===== src/rtl/chess_pkg.sv =====
// Shared constants for the chess-clock turn controller: FSM states, winner and player codes.
package chess_pkg;

   typedef enum logic [1:0] {
      ST_IDLE  = 2'b00,
      ST_RUN   = 2'b01,
      ST_PAUSE = 2'b10,
      ST_OVER  = 2'b11
   } state_e;

   localparam logic [1:0] WIN_NONE = 2'b00;
   localparam logic [1:0] WIN_P1   = 2'b01;
   localparam logic [1:0] WIN_P2   = 2'b10;
   localparam logic [1:0] WIN_DRAW = 2'b11;

   localparam logic PL_ONE = 1'b0;
   localparam logic PL_TWO = 1'b1;

   // The player whose timer hit zero loses; both at once is a draw.
   function automatic logic [1:0] win_code(input logic z1, input logic z2);
      if (z1 && z2)
         return WIN_DRAW;
      else if (z1)
         return WIN_P2;
      else
         return WIN_P1;
   endfunction

endpackage


===== src/rtl/chess_turn_ctrl_if.sv =====
// Button, timer-flag and control bundle between the turn controller and its environment.
interface chess_turn_ctrl_if #(parameter int MOVE_W = 6);

   logic              btn_p1;
   logic              btn_p2;
   logic              btn_go;
   logic              zero1;
   logic              zero2;
   logic              start;
   logic              player;
   logic [1:0]        winner;
   logic [1:0]        game_state;
   logic [MOVE_W-1:0] moves;

   modport master (
      input  btn_p1, btn_p2, btn_go, zero1, zero2,
      output start, player, winner, game_state, moves
   );

   modport slave (
      output btn_p1, btn_p2, btn_go, zero1, zero2,
      input  start, player, winner, game_state, moves
   );

endinterface


===== src/rtl/btn_conditioner.sv =====
// Raw push-button -> 2-flop sync -> debounce -> registered one-cycle press pulse.
// Press appears DEBOUNCE_CYC+2 edges after the raw level is first sampled.
module btn_conditioner #(
   parameter int DEBOUNCE_CYC = 4
) (
   input  logic clk_i,
   input  logic rst_i,
   input  logic btn_i,
   output logic press_o
);

   localparam logic [7:0] CYC = 8'(DEBOUNCE_CYC);

   logic       sync1_q, sync2_q;
   logic       lvl_q, lvl_d;
   logic       lvl_dly_q;
   logic       press_q;
   logic [7:0] cnt_q, cnt_d;
   logic [1:0] fill_q;

   // Once the synchroniser has refilled after reset, the level is adopted without
   // an edge, so a button held through reset never produces a press.
   always_comb begin
      lvl_d = lvl_q;
      cnt_d = 8'd0;
      if (fill_q == 2'd2) begin
         lvl_d = sync2_q;
      end else if (fill_q == 2'd3 && sync2_q != lvl_q) begin
         if (cnt_q + 8'd1 == CYC)
            lvl_d = ~lvl_q;
         else
            cnt_d = cnt_q + 8'd1;
      end
   end

   always_ff @(posedge clk_i) begin
      if (rst_i) begin
         sync1_q   <= 1'b0;
         sync2_q   <= 1'b0;
         cnt_q     <= 8'd0;
         lvl_q     <= 1'b0;
         lvl_dly_q <= 1'b0;
         press_q   <= 1'b0;
         fill_q    <= 2'd0;
      end else begin
         sync1_q   <= btn_i;
         sync2_q   <= sync1_q;
         cnt_q     <= cnt_d;
         lvl_q     <= lvl_d;
         lvl_dly_q <= (fill_q == 2'd2) ? sync2_q : lvl_q;
         press_q   <= lvl_q & ~lvl_dly_q;
         if (fill_q != 2'd3)
            fill_q <= fill_q + 2'd1;
      end
   end

   assign press_o = press_q;

endmodule


===== src/rtl/chess_turn_ctrl.sv =====
// Chess-clock game FSM: conditions buttons, drives timer start/player, ends game on zero flags.
// Optional move counter enabled by defining CHESS_MOVE_CNT_EN.
module chess_turn_ctrl
   import chess_pkg::*;
#(
   parameter int DEBOUNCE_CYC = 4,
   parameter int MOVE_W       = 6
) (
   input logic             clk_four,
   input logic             reset,
   chess_turn_ctrl_if.master bus
);

   logic   p1_ev, p2_ev, go_ev;
   logic   zero_hit, switch_d;
   state_e state_q;
   logic   start_q, player_q;
   logic [1:0] winner_q;

   btn_conditioner #(.DEBOUNCE_CYC(DEBOUNCE_CYC)) u_btn_p1 (
      .clk_i(clk_four), .rst_i(reset), .btn_i(bus.btn_p1), .press_o(p1_ev));
   btn_conditioner #(.DEBOUNCE_CYC(DEBOUNCE_CYC)) u_btn_p2 (
      .clk_i(clk_four), .rst_i(reset), .btn_i(bus.btn_p2), .press_o(p2_ev));
   btn_conditioner #(.DEBOUNCE_CYC(DEBOUNCE_CYC)) u_btn_go (
      .clk_i(clk_four), .rst_i(reset), .btn_i(bus.btn_go), .press_o(go_ev));

   assign zero_hit = (state_q == ST_RUN || state_q == ST_PAUSE) && (bus.zero1 || bus.zero2);

   // Only the active player's button may hand over the turn; zero and go outrank it.
   assign switch_d = (state_q == ST_RUN) && !zero_hit && !go_ev &&
                     ((player_q == PL_ONE && p1_ev) || (player_q == PL_TWO && p2_ev));

   always_ff @(posedge clk_four) begin
      if (reset) begin
         state_q  <= ST_IDLE;
         start_q  <= 1'b0;
         player_q <= PL_ONE;
         winner_q <= WIN_NONE;
      end else if (zero_hit) begin
         state_q  <= ST_OVER;
         start_q  <= 1'b0;
         winner_q <= win_code(bus.zero1, bus.zero2);
      end else begin
         case (state_q)
            ST_IDLE, ST_PAUSE: begin
               if (go_ev) begin
                  state_q <= ST_RUN;
                  start_q <= 1'b1;
               end
            end
            ST_RUN: begin
               if (go_ev) begin
                  state_q <= ST_PAUSE;
                  start_q <= 1'b0;
               end else if (switch_d) begin
                  player_q <= ~player_q;
               end
            end
            default: begin
            end
         endcase
      end
   end

   assign bus.start      = start_q;
   assign bus.player     = player_q;
   assign bus.winner     = winner_q;
   assign bus.game_state = state_q;

`ifdef CHESS_MOVE_CNT_EN
   logic [MOVE_W-1:0] moves_q;

   always_ff @(posedge clk_four) begin
      if (reset)
         moves_q <= '0;
      else if (switch_d && moves_q != {MOVE_W{1'b1}})
         moves_q <= moves_q + MOVE_W'(1);
   end

   assign bus.moves = moves_q;
`else
   assign bus.moves = {MOVE_W{1'b0}};
`endif

endmodule


===== src/flat_wrapper.sv =====
// flat-port wrapper written by rule: the top's interface ports become plain ports
module chess_turn_ctrl_flat import chess_pkg::*;
#(
   parameter int DEBOUNCE_CYC = 4,
   parameter int MOVE_W       = 6
)
  (clk_four, reset, bus_btn_p1, bus_btn_p2, bus_btn_go, bus_zero1, bus_zero2, bus_start, bus_player, bus_winner, bus_game_state, bus_moves);
  chess_turn_ctrl_if #(.MOVE_W(MOVE_W)) bus_i ();
  input logic clk_four;
  input logic reset;
  input wire logic [$bits(bus_i.btn_p1)-1:0] bus_btn_p1;
  input wire logic [$bits(bus_i.btn_p2)-1:0] bus_btn_p2;
  input wire logic [$bits(bus_i.btn_go)-1:0] bus_btn_go;
  input wire logic [$bits(bus_i.zero1)-1:0] bus_zero1;
  input wire logic [$bits(bus_i.zero2)-1:0] bus_zero2;
  output wire logic [$bits(bus_i.start)-1:0] bus_start;
  output wire logic [$bits(bus_i.player)-1:0] bus_player;
  output wire logic [$bits(bus_i.winner)-1:0] bus_winner;
  output wire logic [$bits(bus_i.game_state)-1:0] bus_game_state;
  output wire logic [$bits(bus_i.moves)-1:0] bus_moves;
  assign bus_i.btn_p1 = bus_btn_p1;
  assign bus_i.btn_p2 = bus_btn_p2;
  assign bus_i.btn_go = bus_btn_go;
  assign bus_i.zero1 = bus_zero1;
  assign bus_i.zero2 = bus_zero2;
  assign bus_start = bus_i.start;
  assign bus_player = bus_i.player;
  assign bus_winner = bus_i.winner;
  assign bus_game_state = bus_i.game_state;
  assign bus_moves = bus_i.moves;
  chess_turn_ctrl #(.DEBOUNCE_CYC(DEBOUNCE_CYC), .MOVE_W(MOVE_W)) u_core (.clk_four(clk_four), .reset(reset), .bus(bus_i));
endmodule

===== config.mk =====
export PLATFORM = ihp-sg13g2
export DESIGN_NAME = chess_turn_ctrl_flat
export DESIGN_NICKNAME = d
export VERILOG_FILES = /design/src/rtl/chess_pkg.sv /design/src/rtl/chess_turn_ctrl_if.sv /design/src/rtl/btn_conditioner.sv /design/src/rtl/chess_turn_ctrl.sv /design/src/flat_wrapper.sv
export SDC_FILE = /design/constraint.sdc
export NUM_CORES = 1
export LEC_CHECK = 0
export ABC_CLOCK_PERIOD_IN_PS = 1200
export BUFFER_PORTS_ARGS = -buffer_cell sg13g2_buf_4
export CAP_MARGIN = 20
export CORE_UTILIZATION = 58
export CTS_BUF_LIST = sg13g2_buf_16
export DETAILED_ROUTE_END_ITERATION = 12
export PLACE_DENSITY = 0.85
export SETUP_SLACK_MARGIN = 0.02
export SLEW_MARGIN = 10
export SYNTH_ARGS = -nofsm -noshare
export SYNTH_HDL_FRONTEND = slang
export SYNTH_HIERARCHICAL = 1
export SYNTH_SLANG_ARGS = --single-unit

===== constraint.sdc =====
create_clock -name clk_four -period 1.2 [get_ports clk_four]
set_input_delay 0.24 -clock clk_four [delete_from_list [all_inputs] [get_ports clk_four]]
set_output_delay 0.24 -clock clk_four [all_outputs]
set_load 0.01 [all_outputs]

# --- After elaboration in Yosys (flattened, before gate mapping) ---
# Index checks and enable logic that the tools add are counted.
word_totals:
  register_bits: 51
  inputBits: 7
  out_inout_bits: 12
  elab_cells: 123
op_classes:
  add_sub_neg: 6
  eq_ne: 21
  mux: 21
  n_bitwise: 15
  n_reduce_logical: 35
ops:
  columns: ["cell", "count"]
  rows:
  - ["$add A8 B1 Y8 const B", 3]
  - ["$eq A8 B3 Y1 const B", 3]
  - ["$eq A2 B2 Y1 const B", 7]
  - ["$mux W1", 14]
  - ["$reduce_bool A2 Y1", 7]
  - ["$not A1 Y1", 12]
  - ["$reduce_or A4 Y1", 3]
  - ["$logic_and A1 B1 Y1", 10]
  - ["$mux W2", 5]
  - ["$ne A2 B2 Y1 const B", 5]
  - ["$add A2 B1 Y2 const B", 3]
  - ["$ne A3 B2 Y1 const B", 2]
  - ["$reduce_and A2 Y1", 3]
  - ["$reduce_and A3 Y1", 2]
  - ["$pmux W2 S2", 1]
  - ["$reduce_and A4 Y1", 1]
  - ["$reduce_or A2 Y1", 2]
  - ["$and A1 B1 Y1", 3]
  - ["$logic_or A1 B1 Y1", 3]
  - ["$ne A1 B1 Y1", 3]
  - ["$reduce_bool A3 Y1", 1]
  - ["$eq A2 B1 Y1 const B", 1]
  - ["$logic_not A1 Y1", 2]
  - ["$logic_not A2 Y1", 1]
  - ["$pmux W1 S2", 1]

# --- Logic depth before layout (Yosys ltp) ---
# Gate-level depths: netlist of run 1.
depth:
  depth_word: 8
  depth_mapped: 5
  ltp_nobuf: 4

# --- Hierarchy ---
# The synthesis of run 1 kept the hierarchy.
modules_own_cells:
  columns: ["mod", "n_inst", "cells_per_inst", "area_per_inst_um2", "seq_area_each_um2"]
  rows:
  - ["btn_conditioner", 3, 57, 1170.3, 734.8]
  - ["chess_turn_ctrl", 1, 43, 645.9, 293.9]

# --- Worst setup path after synthesis of run 1 ---
# Ideal clock, no wire load.
synth_path:
  kind: "reg2reg"
  startpoint: "reg u_core.u_btn_go.cnt_q[4]"
  endpoint: "reg u_core.u_btn_go.lvl_q"
  setup_ns: 0.122
  arrival_time_ns: 0.820
  slack_ns: 0.259
  path_stages_with_launch: 5
  synth_period_minus_slack_ns: 0.941
  path_cell_list: "dfrbpq_1 -> or4_1 -> or4_1 -> a21oi_2 -> mux2_1"
synth_between:
  elab_chain_cells: 4
synth_lines:
  columns: ["item", "line_no", "source"]
  rows:
  - ["start: declaration", "btn_conditioner.sv:18", "logic [7:0] cnt_q, cnt_d;"]
  - ["start signal: assignment", "btn_conditioner.sv:48", "cnt_q <= cnt_d;"]
  - ["$add A8 B1 Y8", "btn_conditioner.sv:29", "if (cnt_q + 8'd1 == CYC)"]
  - ["$eq A8 B3 Y1", "btn_conditioner.sv:29", null]
  - ["$reduce_bool A2 Y1 (no line)", null, null]
  - ["$reduce_and A2 Y1 (no line)", null, null]
  - ["end signal: assignment", "btn_conditioner.sv:49", "lvl_q <= lvl_d;"]
  - ["end: declaration", "btn_conditioner.sv:15", "logic lvl_q, lvl_d;"]
# No other way between the ends.
# A chain may end at the register's enable or synchronous reset.

# --- Worst setup path in the final report of run 1 ---
layout_path:
  startpoint: "reg u_core.u_btn_p1.cnt_q[4]"
  endpoint: "reg u_core.u_btn_p1.lvl_q"
layout_between:
  elab_chain_cells: 4
layout_lines:
  columns: ["item", "line_no"]
  rows:
  - ["start: declaration", "btn_conditioner.sv:18"]
  - ["start signal: assignment", "btn_conditioner.sv:48"]
  - ["$add A8 B1 Y8", "btn_conditioner.sv:29"]
  - ["$eq A8 B3 Y1", "btn_conditioner.sv:29"]
  - ["$reduce_bool A2 Y1 (no line)", null]
  - ["$reduce_and A2 Y1 (no line)", null]
  - ["end signal: assignment", "btn_conditioner.sv:49"]
  - ["end: declaration", "btn_conditioner.sv:15"]
# No other way between the ends.

==> results of run 1 <==
## metrics by stage
step           utilization  setup WS (ns)  instance area (um^2)  power, mW
2_1_floorplan            -          0.259                  4530       2.43
3_3_place_gp         0.670          0.243                  4680       2.46
3_5_place_dp         0.670          0.224                  4680       2.47
4_1_cts              0.732          0.218                  5120       4.07
5_1_grt              0.732          0.171                  5120       4.15
6_report             0.732          0.217                  5120       4.04
## sequential cells by signal, summed over array words and instances (netlist names), 2 cells and up
signal,flops
u_core/u_btn_go/fill_q,2
u_core/u_btn_p1/fill_q,2
u_core/u_btn_p2/cnt_q,8
u_core/bus.winner,2
u_core/u_btn_p2/fill_q,2
u_core/u_btn_go/cnt_q,8
u_core/bus.game_state,2
u_core/u_btn_p1/cnt_q,8
## power groups by stage
stage               sequential [mW]  clock, mW  combinational, mW
floorplan                      2.37          0             0.0638
global placement               2.37          0             0.0911
detailed placement             2.37          0             0.0937
CTS                            2.36       1.62             0.0937
global route                   2.36       1.68              0.110
finish                         2.36       1.59             0.0971
## final timing paths
| path | startpoint | endpoint | slack [ns] | depth (start not counted) |
|---|---|---|---|---|
| max | u_core/u_btn_p1/cnt_q[4] | u_core/u_btn_p1/lvl_q | 0.22 | 4 |
| min reg2reg | u_core/u_btn_go/lvl_dly_q | u_core/u_btn_go/press_o | 0.23 | 1 |
| min | bus_btn_p1 | u_core/u_btn_p1/sync1_q | 0.23 | 2 |
| max reg2reg | u_core/u_btn_p1/cnt_q[4] | u_core/u_btn_p1/lvl_q | 0.22 | 4 |
## logic make-up after synthesis
kind of cell,Yosys count,synth area share
other,5,0.00873
AO/OA/AOI/OAI,22,0.0559
XOR/XNOR,25,0.0873
flip-flops,51,0.601
buffers and inverters,18,0.0332
AND/OR/NAND/NOR,90,0.201
multiplexers,3,0.0131
## layout by cell type, fill, tap and decap left out, drive strengths merged
cell,n
mux2,3
nand3,10
dfrbpq,51
nor4,1
or4,9
tiehi,51
nand4,5
xnor2,9
a221oi,2
buf,29
or2,1
nor2,27
inv,13
nor2b,16
and4,3
and2,1
nand2,11
a21oi,15
xor2,16
nand2b,4
nor3,2
o21ai,5
tielo,6
## layout make-up
cell class              count  area (um^2)  area share
flip-flops and latches     51         2500       0.488
multi-input cells         140         1480       0.290
tie cells                  57          414      0.0809
clock buffers               9          408      0.0798
repair buffers             20          236      0.0461
inverters                   8         49.0     0.00957
clock inverters             5         27.2     0.00532
## cells in the mapped netlist (all sizes together) (8+ instances only)
master and n:
a21oi 15, buf 10, dfrbpq 51, inv 8
nand2 11, nand3 10, nor2 27, nor2b 16
or4 9, xnor2 9, xor2 16
## layer usage
layer | vias to the layer above | global-route usage | wire length [um]
Metal1 | 845 | - | -
Metal2 | 577 | 0.140 | 3090
Metal3 | 9 | 0.0785 | 2010
Metal4 | 0 | 0 | 28
Metal5 | - | 0 | 0
==> out/results.ini, run 1 <==
[outcome]
outcome=completed

[cells_and_area]
final_nets=294
nFillCells=295
syn_to_final_growth_pct=23.1
instances_no_fill=290
drive_above_1_share=0.110
n_antenna_cell=0

[drt]
wirelength_mm=5.13
drc=0
vias=1431
ant_nets=0
first_pass_iters=4
wl_per_cell_um=17.7
vias_per_cell=4.93
drt_iter0_drc=55

[floorplanning]
die_x_um=120
coreArea_mm2=0.00699
rows=22
initial_core_util=0.595
die-area_mm2=0.0143
tap-cell-count=0
ioPinCount=19
die_h_um=120

[synth]
synth_area_mm2=0.00416
ys.flop_type=dfrbpq_1
syn_area_per_cell_um2=19.4
netlist_instances=214
synthTopCellsByArea=dfrbpq_1 60%, xor2_1 5.6%, nor2_1 4.5%
ys_seq_elements=51
synth_seq_area_share=0.601
ys_types=28
yosysWarnings=7
yosysTopAreaCell=dfrbpq_1
synth_top_area_frac=0.601

[sta]
rsz0062_at_grt=false
finalSetupTns_ns=0
finalSetupViolations=0
drv_fanout=0
hold_viol=0
drv_slew=0
fmax_ghz=1.02
tightestPinTransition_ns=0.144
finClkSkew_ns=0.00565
hold_slack_ns=0.226
timing.final.crit_share=0.819
fin_crit_ns=0.983
max_slew_margin=0.943

[setup_path]
cp-start-kind=register
crit_chain=or4_1, or4_1, a21oi_2, mux2_1
path_buf_inv=0
critPathRequiredTime_ns=1.25
cp.arrival_ns=1.03
cpMostUsedCell=or4_1
end_kind=register
crit_type=register to register
cp_slowest_cell=dfrbpq_1
critPathMaxFanout=5
critical_path.top_delay_family=simple AND/OR/NAND/NOR gates
max_stage_delay_ns=0.21

[power_and_ir_drop]
p_seq_frac=0.583
p_leak_nw=148
p_clk_frac=0.393
p_int_mw=3.48
sw_frac_of_total=0.139
p_comb_frac=0.024
vdd_ir_drop_max_uv=5040
p_per_area_mw_per_mm2=790
switchingPower_mw=0.563

[global_route]
grt_util_all_layers=0.0528
grt_max_degree=9
grt_overflow=0
antenna_found_initial=0
grt_pass1_wl_mm=8.37
grt_pass1_vias=1495

[clock_tree]
postCtsHoldBufs=0
postCtsSetupRepairBufs=0
root_buffer=buf_16
cts_resized=0
cts_num_sinks=51
cts_buffer_depth=2
clkTransAtPathRegs_ns=0.02
cts_tree=built
htree_levels=3
cts_buffers=9
clk_latency_ns=0.16

[min_path]
min_path_type=input port to register

[placement]
finalWeightedCongestion=0.453
dp_cells=276
dp_hpwl_mm=3.74
io_buffers=12

[flow_run]
max_cap_violations=0

No activity file was read; power rests on OpenSTA's default activity.
==> run 2, diff against run 1 <==
Settings changed: ABC_AREA from default to 1, ABC_CLOCK_PERIOD_IN_PS 1200 to 1000.
Clock period 1.2 ns to 1 ns, I/O delays scaled along.
==> out/results.ini, run 2 <==
[sta]
drv_slew=0  ; unchanged
tightestPinTransition_ns=0.160  ; +0.0165 ns
finalSetupViolations=27  ; +27
timing.final.crit_share=1.14  ; +0.320
max_slew_margin=0.936  ; -0.00658
fmax_ghz=0.878  ; -14%
drv_fanout=0  ; unchanged
fin_crit_ns=1.14  ; +0.156 ns
rsz0062_at_grt=true
hold_viol=0  ; unchanged
finClkSkew_ns=0.00690  ; +0.00124 ns
setup_ws_ns=-0.140  ; -0.356 ns

[placement]
dp_cells=337  ; +22%
io_buffers=12  ; unchanged
dp_hpwl_mm=3.89  ; +4.0%
finalWeightedCongestion=0.458  ; +1.2%

[drt]
drc=0  ; unchanged
ant_nets=0  ; unchanged
wl_per_cell_um=16.7  ; -5.6%
drt_iter0_drc=89  ; +62%
first_pass_iters=4  ; unchanged
vias=1909  ; +33%
wirelength_mm=6.39  ; +25%
vias_per_cell=4.98  ; +1.0%

[synth]
synthTopCellsByArea=dfrbpq_1 59%, nand2_1 5.9%, nor2_1 4.9%
synth_area_mm2=0.00427  ; +2.7%
ys_types=22  ; -21%
yosysTopAreaCell=dfrbpq_1
syn_area_per_cell_um2=16.7  ; -14%
yosysWarnings=7  ; unchanged
netlist_instances=256  ; +20%
ys_seq_elements=51  ; unchanged
ys.flop_type=dfrbpq_1
synth_common_cells=51 x dfrbpq_1, 35 x nand2_1, 29 x nor2_1
synth_seq_area_share=0.585  ; -0.0158
synth_top_area_frac=0.585  ; -0.0158
synth_most_common_cell=dfrbpq_1

[clock_tree]
cts_tree=built
htree_levels=3  ; unchanged
cts_num_sinks=51  ; unchanged
cts_buffer_depth=2  ; unchanged
cts_buffers=9  ; unchanged
root_buffer=buf_16
clkTransAtPathRegs_ns=0.02  ; about the same
clk_latency_ns=0.16  ; about the same

[setup_path]
critPathRequiredTime_ns=1.04  ; -0.21 ns
path_buf_inv=1  ; +1
worstRegToRegCells=9  ; +5
critPathMaxFanout=4  ; -1
cp_slowest_cell=dfrbpq_2
cp-start-kind=register
r2r-end=u_core/u_btn_p1/cnt_q[7]
end_kind=register
crit_type=register to register
critical_path.top_delay_family=simple AND/OR/NAND/NOR gates
cpMostUsedCell=nand2_2
r2r_slack_ns=-0.14  ; -0.36 ns
r2r-start=u_core/u_btn_p1/cnt_q[0]
cp.arrival_ns=1.18  ; +0.15 ns
crit_chain=nand3_1, nor3_2, nand3_1, nand2_1, nand2_2, nand2_2, nand2_2, buf_2, nor2_2
max_stage_delay_ns=0.19  ; -0.02 ns

[global_route]
antenna_found_initial=0  ; unchanged
grt_use_metal4=0  ; unchanged
grt_pass1_vias=1817  ; +22%
metal2_usage=0.159  ; +0.0184
grt_max_degree=9  ; unchanged
grt_pass1_wl_mm=9.97  ; +19%
grt_util_all_layers=0.0608  ; +0.00802
grt_overflow=0  ; unchanged
global_route.peak_usage_layer=Metal2
gr-usage-metal3=0.0924  ; +0.0139

[cells_and_area]
nFillCells=260  ; -12%
final_util=0.814  ; +0.0814
drive_above_1_share=0.198  ; +0.0881
largestRegisters=u_core/u_btn_go/cnt_q: 8 flops, u_core/u_btn_p1/cnt_q: 8 flops, u_core/u_btn_p2/cnt_q: 8 flops
multiInputGateArea_mm2=0.00165  ; +11%
final_cell_mix=51 x tiehi, 46 x buf_1, 44 x dfrbpq_1
syn_to_final_growth_pct=35.4
n_antenna_cell=0  ; unchanged
instances_no_fill=383  ; +32%
regArea_mm2=0.00251  ; +0.51%
final_common_cell=tiehi
final_nets=386  ; +31%

[floorplanning]
die_x_um=121  ; +0.95%
die_h_um=121  ; +0.95%
coreArea_mm2=0.00711  ; +1.7%
die-area_mm2=0.0146  ; +1.9%
initial_core_util=0.601  ; +0.00580
rows=22  ; unchanged
tap-cell-count=0  ; unchanged
ioPinCount=19  ; unchanged

[outcome]
violations=setup timing
outcome=complete, but fails checks

[power_and_ir_drop]
p_per_area_mw_per_mm2=898  ; +14%
vdd_ir_drop_max_uv=7280  ; +44%
power_mw=5.19  ; +28%
p_leak_nw=126  ; -15%

[min_path]
min_path_type=input port to register
hold_depth=2  ; unchanged
hold_start=bus_btn_p2
hold_path_end=u_core/u_btn_p2/sync1_q

[flow_run]
max_cap_violations=0  ; unchanged

run 2: cell types whose count changed after synthesis, moves of 8 or more:
cell	previous run	this run
nand2_1	11	35
inv_1	5	24
xor2_1	16	1
nand2_2	0	10
or4_1	9	0
a21oi_1	11	19
nor3_1	1	9
run 2: how the worst max path moves through the flow:
stage	start	endpoint	slack, ns	cells past startpoint
2_1_floorplan	u_core/u_btn_go/cnt_q[2]	u_core/u_btn_go/cnt_q[2]	-0.03	8
3_3_place_gp	u_core/u_btn_p2/cnt_q[1]	u_core/u_btn_p2/cnt_q[2]	-0.02	8
3_5_place_dp	u_core/u_btn_go/cnt_q[1]	u_core/u_btn_go/cnt_q[1]	-0.05	8
4_1_cts	u_core/u_btn_go/cnt_q[2]	u_core/u_btn_go/cnt_q[1]	-0.06	8
5_1_grt	u_core/u_btn_go/cnt_q[2]	u_core/u_btn_go/cnt_q[4]	-0.21	8
6_report	u_core/u_btn_p1/cnt_q[0]	u_core/u_btn_p1/cnt_q[7]	-0.14	9
run 2: logic make-up after synthesis:
family,Yosys count,share of synthesized area
other cells,5,0.00850
buf+inv,30,0.0408
xor+xnor,10,0.0340
simple gates,132,0.268
flops,51,0.585
compound gates,28,0.0633
run 2: routing by layer:
layer | up-vias | wire, um
Metal5 | - | 0
Metal4 | 0 | 175
Metal3 | 31 | 2590
Metal2 | 823 | 3620
Metal1 | 1055 | -
run 2: power breakdown:
part | total (mW) | switching, mW | internal (mW)
combinational | 0.326 | 0.180 | 0.146
clock | 1.91 | 0.587 | 1.32
sequential | 2.96 | 0.0539 | 2.90
total | 5.19 | 0.821 | 4.37
run 2: final cells by class:
cell class,instances,share of cell area
clock buffer,9,0.0706
sequential,51,0.434
timing repair buffer,66,0.110
inverter,24,0.0226
multi-input combinational,170,0.285
clock inverter,6,0.00565
tie,57,0.0715
run 2: metrics by stage:
| stage | instance area [um^2] | TNS [ns] | worst slack, ns | hold WS (ns) |
|---|---|---|---|---|
| 2_1_floorplan | 4660 | -0.536 | -0.0270 | 0.221 |
| 3_3_place_gp | 4960 | -0.0660 | -0.0169 | 0.227 |
| 3_5_place_dp | 4960 | -0.548 | -0.0541 | 0.229 |
| 4_1_cts | 5590 | -0.656 | -0.0591 | 0.184 |
| 5_1_grt | 5780 | -5.17 | -0.210 | 0.188 |
| 6_report | 5780 | -2.90 | -0.140 | 0.190 |
run 2: repair_timing:
| action | CTS | global route |
|---|---|---|
| setup buffers | 18 | 14 |
| hold buffers | 0 | 0 |
| resized for setup | 15 | 15 |
| pin swaps | 9 | 14 |
| setup endpoints to repair | 27 | 27 |
| hold endpoints to repair | 0 | 0 |
==> run 3, diff against run 2 <==
Settings changed: SETUP_SLACK_MARGIN 0.02 to 0.5.
==> out/results.ini, run 3 (synthesis results as in run 2) <==
[sta]
fmax_ghz=0.841  ; -4.2%
timing.final.crit_share=1.19  ; +0.0500
drv_fanout=0  ; unchanged
hold_viol=0  ; unchanged
drv_slew=0  ; unchanged
rsz0062_at_grt=true
fin_crit_ns=1.19  ; +0.0500 ns
finalSetupTns_ns=-2.90  ; -0.0000800 ns
setup_ws_ns=-0.189  ; -0.0500 ns
max_slew_margin=0.927  ; -0.00875
tightestPinTransition_ns=0.182  ; +0.0219 ns
finClkSkew_ns=0.00547  ; -0.00143 ns
hold_slack_ns=0.188  ; -0.00258 ns
finalSetupViolations=27  ; unchanged

[placement]
pre_cts_ws_ns=-0.0824  ; -0.0284 ns
finalWeightedCongestion=0.466  ; +1.8%
io_buffers=12  ; unchanged
dpl_cell_area_mm2=0.00499  ; +0.62%
dp_hpwl_mm=4.12  ; +5.8%

[clock_tree]
clkTransAtPathRegs_ns=0.02  ; about the same
root_buffer=buf_16
cts_buffer_depth=2  ; unchanged
clk_latency_ns=0.16  ; about the same
postCtsHoldBufs=0  ; unchanged
cts_tree=built
cts_buffers=9  ; unchanged
cts_num_sinks=51  ; unchanged
htree_levels=3  ; unchanged

[drt]
first_pass_iters=4  ; unchanged
ant_nets=0  ; unchanged
drt_iter0_drc=166  ; +87%
wirelength_mm=9.76  ; +53%
drc=0  ; unchanged
vias=2261  ; +18%
wl_per_cell_um=24.5  ; +47%
vias_per_cell=5.67  ; +14%

[global_route]
grt_overflow=0  ; unchanged
grt_util_all_layers=0.0853  ; +0.0244
antenna_found_initial=0  ; unchanged
grt_pass1_vias=2107  ; +16%
grt_max_degree=9  ; unchanged
grt_pass1_wl_mm=13.6  ; +36%

[power_and_ir_drop]
p_comb_frac=0.128  ; +0.065
p_leak_nw=116  ; -8.5%
switchingPower_mw=1.05  ; +28%
p_seq_frac=0.526  ; -0.043
vdd_ir_drop_max_uv=9240  ; +27%
p_clk_frac=0.345  ; -0.023
sw_frac_of_total=0.185  ; +0.0267
p_per_area_mw_per_mm2=915  ; +1.9%
p_int_mw=4.63  ; +6.0%

[setup_path]
r2r_slack_ns=-0.19  ; -0.05 ns
crit_chain=nand3_1, nor3_2, nand3_1, buf_1, buf_1, buf_1, buf_1, buf_1, nand2b_1, nor2_2
crit_type=register to register
path_buf_inv=5  ; +4
cp-start-kind=register
critPathMaxFanout=3  ; -1
critical_path.top_delay_family=simple AND/OR/NAND/NOR gates
cp_slowest_cell=dfrbpq_2
cpMostUsedCell=buf_1
r2r-end=u_core/u_btn_go/cnt_q[6]
worstRegToRegCells=10  ; +1
critPathRequiredTime_ns=1.05  ; about the same
max_stage_delay_ns=0.20  ; about the same
cp.arrival_ns=1.24  ; +0.06 ns
critical_path_cell_count=10  ; +1
r2r-start=u_core/u_btn_go/cnt_q[1]
end_kind=register

[min_path]
hold_depth=2  ; unchanged
hold_path_end=u_core/u_btn_p1/lvl_dly_q
min_path_type=input port to register
hold_start=reset

[floorplanning]
die_h_um=121  ; unchanged
ioPinCount=19  ; unchanged
rows=22  ; unchanged
die-area_mm2=0.0146  ; unchanged
tap-cell-count=0  ; unchanged
coreArea_mm2=0.00711  ; unchanged
initial_core_util=0.601  ; unchanged
die_x_um=121  ; unchanged

[cells_and_area]
drive_above_1_share=0.326  ; +0.127
n_antenna_cell=0  ; unchanged
syn_to_final_growth_pct=45.5
final_cell_mix=51 x tiehi, 50 x buf_1, 32 x dfrbpq_1
final_nets=401  ; +3.9%
largestRegisters=u_core/u_btn_go/cnt_q: 8 flops, u_core/u_btn_p1/cnt_q: 8 flops, u_core/u_btn_p2/cnt_q: 8 flops
final_common_cell=tiehi
regArea_mm2=0.00253  ; +0.87%
nFillCells=197  ; -24%
design_area_mm2=0.00621  ; +7.4%
final_util=0.874  ; +0.0603
multiInputGateArea_mm2=0.00176  ; +6.8%

[outcome]
violations=setup timing
outcome=complete, but fails checks

[flow_run]
max_cap_violations=0  ; unchanged

[run 3: cell count changes in the layout (fill, tap and decap cells not counted), sizes merged]
cell	before	now
buf	75	90
inv	30	31
[run 3: worst max path at each step]
stage | end | from | slack, ns
global route | u_core/u_btn_go/cnt_q[6] | u_core/u_btn_go/cnt_q[1] | -0.24
floorplan | u_core/u_btn_go/cnt_q[2] | u_core/u_btn_go/cnt_q[2] | -0.03
CTS | u_core/u_btn_p2/cnt_q[3] | u_core/u_btn_p2/cnt_q[0] | -0.10
detailed placement | u_core/u_btn_p2/cnt_q[1] | u_core/u_btn_p2/cnt_q[1] | -0.08
global placement | u_core/u_btn_p1/cnt_q[5] | u_core/u_btn_p1/cnt_q[2] | 0.009
finish | u_core/u_btn_go/cnt_q[6] | u_core/u_btn_go/cnt_q[1] | -0.19
[run 3: through the flow]
| step | total power [mW] | cells |
|---|---|---|
| 6_report | 5.68 | 399 |
| 5_1_grt | 5.83 | 399 |
| 4_1_cts | 5.54 | 386 |
| 3_5_place_dp | 3.32 | 337 |
| 3_3_place_gp | 3.31 | 337 |
| 2_1_floorplan | 3.18 | 308 |
[run 3: worst register-to-register path: stages (launching register included)]
cell,delay (ns)
dfrbpq_2,0.20
nand3_1,0.14
nor3_2,0.13
nand3_1,0.17
buf_1,0.11
buf_1,0.07
buf_1,0.06
buf_1,0.06
buf_1,0.06
nand2b_1,0.05
nor2_2,0.03
[run 3: what timing repair did]
action	4_1_cts	5_1_grt
resized for setup	57	29
setup buffers	33	13
endpoints found under the setup margin	45	47
pin swaps	18	17
[run 3: power by group through the flow]
| stage | Combinational (mW) | Sequential (mW) | Clock (mW) |
|---|---|---|---|
| after floorplan | 0.187 | 2.99 | 0 |
| after global placement | 0.326 | 2.99 | 0 |
| after detailed placement | 0.330 | 2.99 | 0 |
| after CTS | 0.599 | 2.97 | 1.96 |
| after global routing | 0.780 | 3.00 | 2.05 |
| final | 0.730 | 2.99 | 1.96 |
[run 3: cell type report]
class,count,area share
tie cells,57,0.0666
clock inverters,7,0.00613
inverters,24,0.0263
flip-flops and latches,51,0.408
multi-input cells,170,0.283
repair buffers,81,0.144
clock buffers,9,0.0657
[run 3: metal layers]
layer	wire, um	GRT usage	share of wire	vias to the layer above
Metal1	-	-	-	1086
Metal2	5350	0.255	0.55	1025
Metal3	3270	0.102	0.33	150
Metal4	1140	0.00229	0.12	0
Metal5	0	0	0	-
